`src/rtl/arb_pkg.sv`:
```
// Shared definitions for the round-robin arbiter: sizes, FSM states and the
// rotating-priority winner search used by rr_arbiter8.
package arb_pkg;

  localparam int NUM_REQ = 8;
  localparam int IDX_W   = 3;
  localparam int HOLD_W  = 8;

  typedef enum logic {
    IDLE,
    GRANT
  } state_e;

  typedef struct packed {
    logic             found;
    logic [IDX_W-1:0] idx;
  } pick_t;

  // Search upward from ptr (wrapping) for the first eligible requester.
  // Walking the offsets from highest to lowest lets the smallest offset
  // overwrite the result last, so no early exit is needed.
  function automatic pick_t rr_pick(input logic [NUM_REQ-1:0] req,
                                    input logic [IDX_W-1:0]   ptr,
                                    input logic [NUM_REQ-1:0] mask);
    pick_t              res;
    logic [NUM_REQ-1:0] eligible;
    logic [IDX_W-1:0]   cand;
    res      = '0;
    eligible = req & mask;
    for (int i = NUM_REQ - 1; i >= 0; i--) begin
      cand = ptr + IDX_W'(i);
      if (eligible[cand]) begin
        res.found = 1'b1;
        res.idx   = cand;
      end
    end
    return res;
  endfunction

  // Binary index to one-hot vector.
  function automatic logic [NUM_REQ-1:0] idx2onehot(input logic [IDX_W-1:0] idx);
    logic [NUM_REQ-1:0] oh;
    oh      = '0;
    oh[idx] = 1'b1;
    return oh;
  endfunction

endpackage

```
`src/rtl/encoder8_3.sv`:
```
// 8-to-3 priority encoder: Eo is the index of the highest set bit of Din,
// or 0 when nothing is set or the encoder is disabled.
module encoder8_3 (
  input  logic [7:0] Din,
  input  logic       En,
  output logic [2:0] Eo
);

  // Scan low to high so the highest set bit wins.
  always_comb begin
    Eo = 3'd0;
    if (En) begin
      for (int i = 0; i < 8; i++) begin
        if (Din[i]) Eo = 3'(i);
      end
    end
  end

endmodule

```
`src/rtl/rr_arbiter8.sv`:
```
// Round-robin arbiter for 8 requesters with a registered one-hot grant,
// hold-until-release handshake and an optional hold timeout that forces
// a handover to a waiting requester.
module rr_arbiter8
  import arb_pkg::*;
#(
  parameter int MAX_HOLD = 16
) (
  input  logic               clk,
  input  logic               rst,
  input  logic               En,
  input  logic [NUM_REQ-1:0] req,
  output logic [NUM_REQ-1:0] gnt,
  output logic [IDX_W-1:0]   gnt_idx,
  output logic               gnt_valid,
  output logic               preempt
);

  localparam bit TimeoutEn = (MAX_HOLD != 0);
  localparam logic [HOLD_W-1:0] HoldLimit =
    (MAX_HOLD == 0) ? HOLD_W'(0) : HOLD_W'(MAX_HOLD - 1);

  state_e             state_q, state_d;
  logic [NUM_REQ-1:0] gnt_q, gnt_d;
  logic [IDX_W-1:0]   cur_q, cur_d;
  logic [IDX_W-1:0]   ptr_q, ptr_d;
  logic [HOLD_W-1:0]  hold_q, hold_d;
  logic               preempt_q, preempt_d;

  pick_t              pickAll;
  pick_t              pickOthers;
  logic               holdAtLimit;

  // Candidate winners: any requester, or any requester other than the owner
  // (used only when a timeout forces the grant away from cur).
  always_comb begin
    pickAll     = rr_pick(req, ptr_q, {NUM_REQ{1'b1}});
    pickOthers  = rr_pick(req, ptr_q, ~idx2onehot(cur_q));
    holdAtLimit = TimeoutEn && (hold_q == HoldLimit);
  end

  // State register: everything drops at once on async reset.
  always_ff @(posedge clk or posedge rst) begin
    if (rst) begin
      state_q   <= IDLE;
      gnt_q     <= '0;
      cur_q     <= '0;
      ptr_q     <= '0;
      hold_q    <= '0;
      preempt_q <= 1'b0;
    end else begin
      state_q   <= state_d;
      gnt_q     <= gnt_d;
      cur_q     <= cur_d;
      ptr_q     <= ptr_d;
      hold_q    <= hold_d;
      preempt_q <= preempt_d;
    end
  end

  // Next state: issue, hand over, retain or release the grant.
  always_comb begin
    state_d   = state_q;
    gnt_d     = gnt_q;
    cur_d     = cur_q;
    ptr_d     = ptr_q;
    hold_d    = hold_q;
    preempt_d = 1'b0;
    unique case (state_q)
      IDLE: begin
        if (En && pickAll.found) begin
          state_d = GRANT;
          gnt_d   = idx2onehot(pickAll.idx);
          cur_d   = pickAll.idx;
          ptr_d   = pickAll.idx + IDX_W'(1);
          hold_d  = '0;
        end
      end
      GRANT: begin
        if (!req[cur_q]) begin
          if (En && pickAll.found) begin
            gnt_d  = idx2onehot(pickAll.idx);
            cur_d  = pickAll.idx;
            ptr_d  = pickAll.idx + IDX_W'(1);
            hold_d = '0;
          end else begin
            state_d = IDLE;
            gnt_d   = '0;
            hold_d  = '0;
          end
        end else if (En && holdAtLimit) begin
          hold_d = '0;
          if (pickOthers.found) begin
            gnt_d     = idx2onehot(pickOthers.idx);
            cur_d     = pickOthers.idx;
            ptr_d     = pickOthers.idx + IDX_W'(1);
            preempt_d = 1'b1;
          end
        end else if (hold_q != {HOLD_W{1'b1}}) begin
          hold_d = hold_q + HOLD_W'(1);
        end
      end
      default: begin
        state_d = IDLE;
        gnt_d   = '0;
      end
    endcase
  end

  // Outputs come straight from registers; the index is derived from gnt.
  always_comb begin
    gnt       = gnt_q;
    gnt_valid = |gnt_q;
    preempt   = preempt_q;
  end

  encoder8_3 uEncoder (
    .Din (gnt_q),
    .En  (1'b1),
    .Eo  (gnt_idx)
  );

endmodule

```
`config.mk`:
```
export PLATFORM = ihp-sg13g2
export DESIGN_NAME = rr_arbiter8
export DESIGN_NICKNAME = d
export VERILOG_FILES = /design/src/rtl/arb_pkg.sv /design/src/rtl/encoder8_3.sv /design/src/rtl/rr_arbiter8.sv
export SDC_FILE = /design/constraint.sdc
export NUM_CORES = 1
export LEC_CHECK = 0
export BUFFER_PORTS_ARGS = -buffer_cell sg13g2_buf_4
export CORE_ASPECT_RATIO = 1.1
export CORE_MARGIN = 20
export CORE_UTILIZATION = 58
export CTS_CLUSTER_DIAMETER = 150
export DETAILED_ROUTE_END_ITERATION = 7
export GPL_ROUTABILITY_DRIVEN = 0
export PLACE_DENSITY = 0.87
export SYNTH_ARGS = -nofsm -noshare
export SYNTH_HDL_FRONTEND = slang
export SYNTH_HIERARCHICAL = 1
export SYNTH_SLANG_ARGS = --single-unit
```
`constraint.sdc`:
```
create_clock -name clk -period 2 [get_ports clk]
set_input_delay 0.4 -clock clk [delete_from_list [all_inputs] [get_ports clk]]
set_output_delay 0.4 -clock clk [all_outputs]
set_load 0.05 [all_outputs]
```
==> key figures, run 1 <==
Outcome
  • Status: complete, but fails checks
  • Violated checks: negative setup slack

Critical path
  • WP buf/inv: 6
  • Maximum fanout along the worst path: 7
  • Critical path, cell by cell: buf_8 -> buf_16 -> buf_2 -> nand2b_1 -> a221oi_1 -> buf_2 -> o21ai_1 -> o21ai_1 -> or4_1 -> a221oi_1 -> buf_2 -> buf_1 -> or4_1 -> o21ai_1
  • Setup Crit Path Kind: reg2reg
  • CP top delay family: compound AO/OA/AOI/OAI gates
  • Worst path required time: 2050 ps
  • Critical-path cell with the highest stage delay: dfrbpq_2
  • Critical path arrival: 2160 ps
  • Startpoint Class: flop
  • Worst setup EP type: flop
  • Crit path largest cell delay: 220 ps

Routing
  • 1st-pass router iterations: 5
  • Antenna Nets Post-Route: 0
  • # DRC: 0
  • Starting DRT DRC Count: 768
  • Drt wl/cell: 28.6 um
  • Vias after detailed routing: 5194
  • Vias per cell: 7.45
  • WL final: 19900 um

Synthesis
  • Post-Syn Area: 6740 sq um
  • Syn_area_per_cell: 13.2 sq um
  • Mapped Cells: 511
  • #FFs+latches synth: 24
  • Seq/Total Area, Yosys: 17.5%
  • Post-synth cell types: 36
  • Main synth FF type: dfrbpq_1
  • Synth Warn #: 4

Finish
  • Multi-input gate area: 4890 sq um
  • N_diodes: 0
  • Layout cell share with drive strength beyond 1: 16.5%
  • Cell area after layout: 8560 sq um
  • Most frequent cells in the layout: buf_1 (160), o21ai_1 (49), buf_2 (38)
  • Fillers: 485
  • Nets@finish: 710
  • Area Growth Syn to Fin: 27.1%
  • Reg area: 1180 sq um
  • Commonest non-fill, non-tap cell in the layout: buf_1

Floorplanning
  • # Taps: 0
  • Initial Util: 60.1%
  • Die width: 143 um
  • Die height: 153 um
  • Row Count: 29
  • Core box area: 11200 sq um
  • IO Pins: 24
  • Die ar.: 21800 sq um

Flow run
  • Max-cap viol count: 0

Timing
  • Setup WS post-layout: -111 ps
  • Max-fanout violation count: 0
  • Hold WS: 316 ps
  • Final setup skew: 6.29 ps
  • Period minus WS final: 2110 ps
  • Worst-Margin Slew: 303 ps
  • RSZ-0062 raised after global routing: yes
  • Max-slew headroom: 87.9%
  • Setup violations, final: 18
  • Final critical-path share of the clock period: 106%
  • Hold Vio Cnt, Final: 0
  • Max-slew violations: 0
  • Max Freq: 0.474 GHz

Global route
  • Total global routing overflow: 0
  • Initial antenna violation count: 0
  • Global Route Usage Sum: 10.6%
  • Vias in the first global route: 4422
  • Largest net degree at the start of global routing: 9
  • Global-route wire length before repair: 27600 um

Clocking
  • Reg clk slew, reported paths: 50 ps
  • H-tree lvl count: 2
  • Num CTS Buffers: 5
  • Clock Path Buffers: 2
  • Worst skew pair latency: 190 ps
  • CTS Hold Bufs: 0
  • CTS tree: done
  • Root Driver: buf_4
  • TritonCTS Sinks: 24

Placed design
  • Post-Place Setup Slack: -169 ps
  • HPWL Detailed: 14300 um
  • Placed Area: 8030 sq um
  • I/O Buffers: 23

Worst hold path
  • Hold crit path type: reg2reg
[routing by layer]
layer	share of wire [%]	routed length (um)	GRT usage, %	up-vias
Metal1	-	-	-	2304
Metal2	46	9160	28.4	2341
Metal3	37	7370	14.4	537
Metal4	17	3370	1.42	12
Metal5	0.21	41	0	-
[worst reg2reg max path, delay by kind of cell, from the launching register on]
family,cells,stage delay (ps)
AOI/OAI and AO/OA,5,680
DFF,1,220
buffers and inverters,6,600
and+or+nand+nor,3,450
[what timing repair did]
item,4_1_cts,5_1_grt
resized for setup,12,30
pin swaps,15,32
endpoints found under the setup margin,17,22
gates cloned,0,0
setup buffers,16,21
[path summary, 6_finish.rpt]
kind	slack, ps	cells past startpoint	endpoint	startpoint
max	-110	14	gnt[4]	ptr_q[0]
min	320	2	hold_q[4]	hold_q[4]
max reg2reg	-110	14	gnt[4]	ptr_q[0]
min reg2reg	320	2	hold_q[4]	hold_q[4]
max in group asynchronous	1010	4	ptr_q[1]	rst
min in group asynchronous	450	2	hold_q[6]	rst
[flip-flops by register name (all words and copies together), names as in the netlist]
signal and flops:
preempt 1, cur_q 3, state_q 1, hold_q 8
gnt 8, ptr_q 3
[stage by stage]
| stage | std cells | TNS (ps) | util, % |
|---|---|---|---|
| 2_1_floorplan | 513 | 0 | - |
| 3_3_place_gp | 656 | -263 | 71.7 |
| 3_5_place_dp | 656 | -1500 | 71.7 |
| 4_1_cts | 677 | -0.358 | 73.8 |
| 5_1_grt | 697 | -3140 | 76.4 |
| 6_report | 697 | -1210 | 76.4 |
[Yosys cell counts (all sizes together) (18+ instances only)]
library cell / count / area [sq um]
nand2: 31 / 225
mux2: 25 / 454
inv: 22 / 125
a21oi: 31 / 281
a221oi: 28 / 406
nand2b: 23 / 214
a21o: 19 / 241
nor2: 31 / 229
mux4: 18 / 686
a22oi: 26 / 282
buf: 61 / 630
dfrbpq: 24 / 1180
o21ai: 49 / 445
and2: 18 / 163
[cell type report]
cell class | instances | area share [%]
tie | 3 | 0.254
clock buffer | 5 | 0.848
sequential | 24 | 13.8
inverter | 22 | 1.46
timing repair buffer | 240 | 26.6
multi-input combinational | 403 | 57.1
[logic make-up (layout without fill, tap and decap cells)]
| logic type | Yosys count | in the layout | share of synthesized area, % |
|---|---|---|---|
| compound gates | 153 | 153 | 24.6 |
| xor+xnor | 10 | 10 | 2.15 |
| buf+inv | 83 | 267 | 11.2 |
| flops | 24 | 24 | 17.5 |
| mux | 43 | 43 | 16.9 |
| other cells | 1 | 3 | 0.108 |
| simple gates | 197 | 197 | 27.6 |
Power of run 1 is left out: the tool's default activity adds up to more than one toggle a clock period on the data nets, which glitch-free logic cannot reach.
==> inputs of run 2 (changes only) <==
MAX_ROUTING_LAYER = Metal4   (was default)
SKIP_CTS_REPAIR_TIMING = 1   (was default)
==> run 2 against run 1 <==
Effect of this change: the flow still finishes with violations (negative setup slack); register-to-register slack lost 50 ps; die area is the same; flip-flop and latch count is the same; wire length grew 3.8%; highest routed layer is now Metal4.
==> key figures, run 2 (synthesis results as in run 1) <==
Global route
  • Initial antenna violation count: 0 (unchanged)
  • Vias in the first global route: 4337 (-1.9%)
  • Global-route wire length before repair: 26900 um (-2.3%)
  • Total global routing overflow: 0 (unchanged)
  • Global Route Usage Sum: 14.3% (+3.7 points)
  • Largest net degree at the start of global routing: 9 (unchanged)

Timing
  • Setup violations, final: 20 (+2)
  • Period minus WS final: 2160 ps (+45.1 ps)
  • Final setup skew: 5.65 ps (-0.643 ps)
  • RSZ-0062 raised after global routing: yes
  • Final critical-path share of the clock period: 108% (+2.3 points)
  • Hold Vio Cnt, Final: 0 (unchanged)
  • Max Freq: 0.464 GHz (-2.1%)
  • Hold WS: 315 ps (-0.318 ps)
  • Max-slew violations: 0 (unchanged)
  • Max-fanout violation count: 0 (unchanged)
  • Worst-Margin Slew: 306 ps (+3.01 ps)
  • Setup WS post-layout: -156 ps (-45.1 ps)
  • Max-slew headroom: 87.8% (-0.12 points)

Floorplanning
  • Die ar.: 21800 sq um (unchanged)
  • IO Pins: 24 (unchanged)
  • Initial Util: 60.1% (unchanged)
  • Die height: 153 um (unchanged)
  • Core box area: 11200 sq um (unchanged)
  • Row Count: 29 (unchanged)
  • Die width: 143 um (unchanged)
  • # Taps: 0 (unchanged)

Routing
  • Antenna Nets Post-Route: 0 (unchanged)
  • Starting DRT DRC Count: 649 (-15%)
  • WL final: 20700 um (+3.8%)
  • Vias per cell: 7.64 (+2.5%)
  • Drt wl/cell: 29.5 um (+3.0%)
  • 1st-pass router iterations: 5 (unchanged)
  • Vias after detailed routing: 5371 (+3.4%)
  • # DRC: 0 (unchanged)

Finish
  • N_diodes: 0 (unchanged)
  • Area Growth Syn to Fin: 28.5%
  • Nets@finish: 716 (+0.85%)
  • Layout cell share with drive strength beyond 1: 17.4% (+0.85 points)
  • Final std cells w/o fill: 703 (+0.86%)
  • Most frequent cells in the layout: buf_1 (163), o21ai_1 (49), buf_2 (39)
  • Commonest non-fill, non-tap cell in the layout: buf_1
  • Cell area after layout: 8660 sq um (+1.1%)

Placed design
  • Placed Area: 8030 sq um (unchanged)
  • Dpl cells: 656 (unchanged)
  • Post-Place Setup Slack: -169 ps (unchanged)
  • HPWL Detailed: 14300 um (unchanged)
  • I/O Buffers: 23 (unchanged)

Clocking
  • Reg clk slew, reported paths: 40 ps (about the same)
  • CTS tree: done
  • Num CTS Buffers: 5 (unchanged)
  • Clock Path Buffers: 2 (unchanged)
  • Worst skew pair latency: 190 ps (about the same)
  • Root Driver: buf_4
  • H-tree lvl count: 2 (unchanged)
  • TritonCTS Sinks: 24 (unchanged)

Outcome
  • Status: complete, but fails checks
  • Violated checks: negative setup slack

Critical path
  • Worst path required time: 2060 ps (about the same)
  • Setup Crit Path Kind: reg2reg
  • Startpoint Class: flop
  • Maximum fanout along the worst path: 8 (+1)
  • Worst setup EP type: flop
  • Critical path arrival: 2220 ps (+60 ps)

Worst hold path
  • Hold crit path type: reg2reg

Flow run
  • Max-cap viol count: 0 (unchanged)
-- run 2: final timing paths --
| check | cells past startpoint | slack [ps] | end | from |
|---|---|---|---|---|
| max reg2reg | 13 | -160 | ptr_q[2] | ptr_q[1] |
| min in group asynchronous | 2 | 450 | hold_q[6] | rst |
| min reg2reg | 2 | 320 | hold_q[3] | hold_q[3] |
| max | 13 | -160 | ptr_q[2] | ptr_q[1] |
| min | 2 | 320 | hold_q[3] | hold_q[3] |
| max in group asynchronous | 4 | 1000 | state_q | rst |
-- run 2: cell type report --
cell class                      instances  area (sq um)
Sequential cell                        24          1180
Inverter                               22           125
Timing Repair Buffer                  246          2350
Multi-Input combinational cell        403          4900
Clock buffer                            5          72.6
Tie cell                                3          21.8
Fill cell                             449          2550
-- run 2: worst max-delay path, stage by stage (launching register included) --
cell and delay (ps):
dfrbpq_2 220, buf_8 100, buf_4 110, mux4_1 260, mux2_1 150, buf_1 100, nand3b_1 160, nor4_2 140
nor3_1 90, o21ai_1 230, buf_1 140, nand4_1 120, nand3b_1 100, nand4_1 100
-- run 2: metal layers --
metal	track usage, %	wire length, um	vias to the layer above
Metal4	1.36	3890	0
Metal2	27.5	9270	2405
Metal3	14.1	7550	660
Metal5	-	0	-
Metal1	-	-	2306
-- run 2: stage by stage --
stage	TNS [ps]	util, %
final	-2290	77.2
after CTS	-1200	72.3
after detailed placement	-1500	71.7
after floorplan	0	-
after global routing	-3790	77.2
after global placement	-263	71.7
Power of run 2 is left out for the same reason.
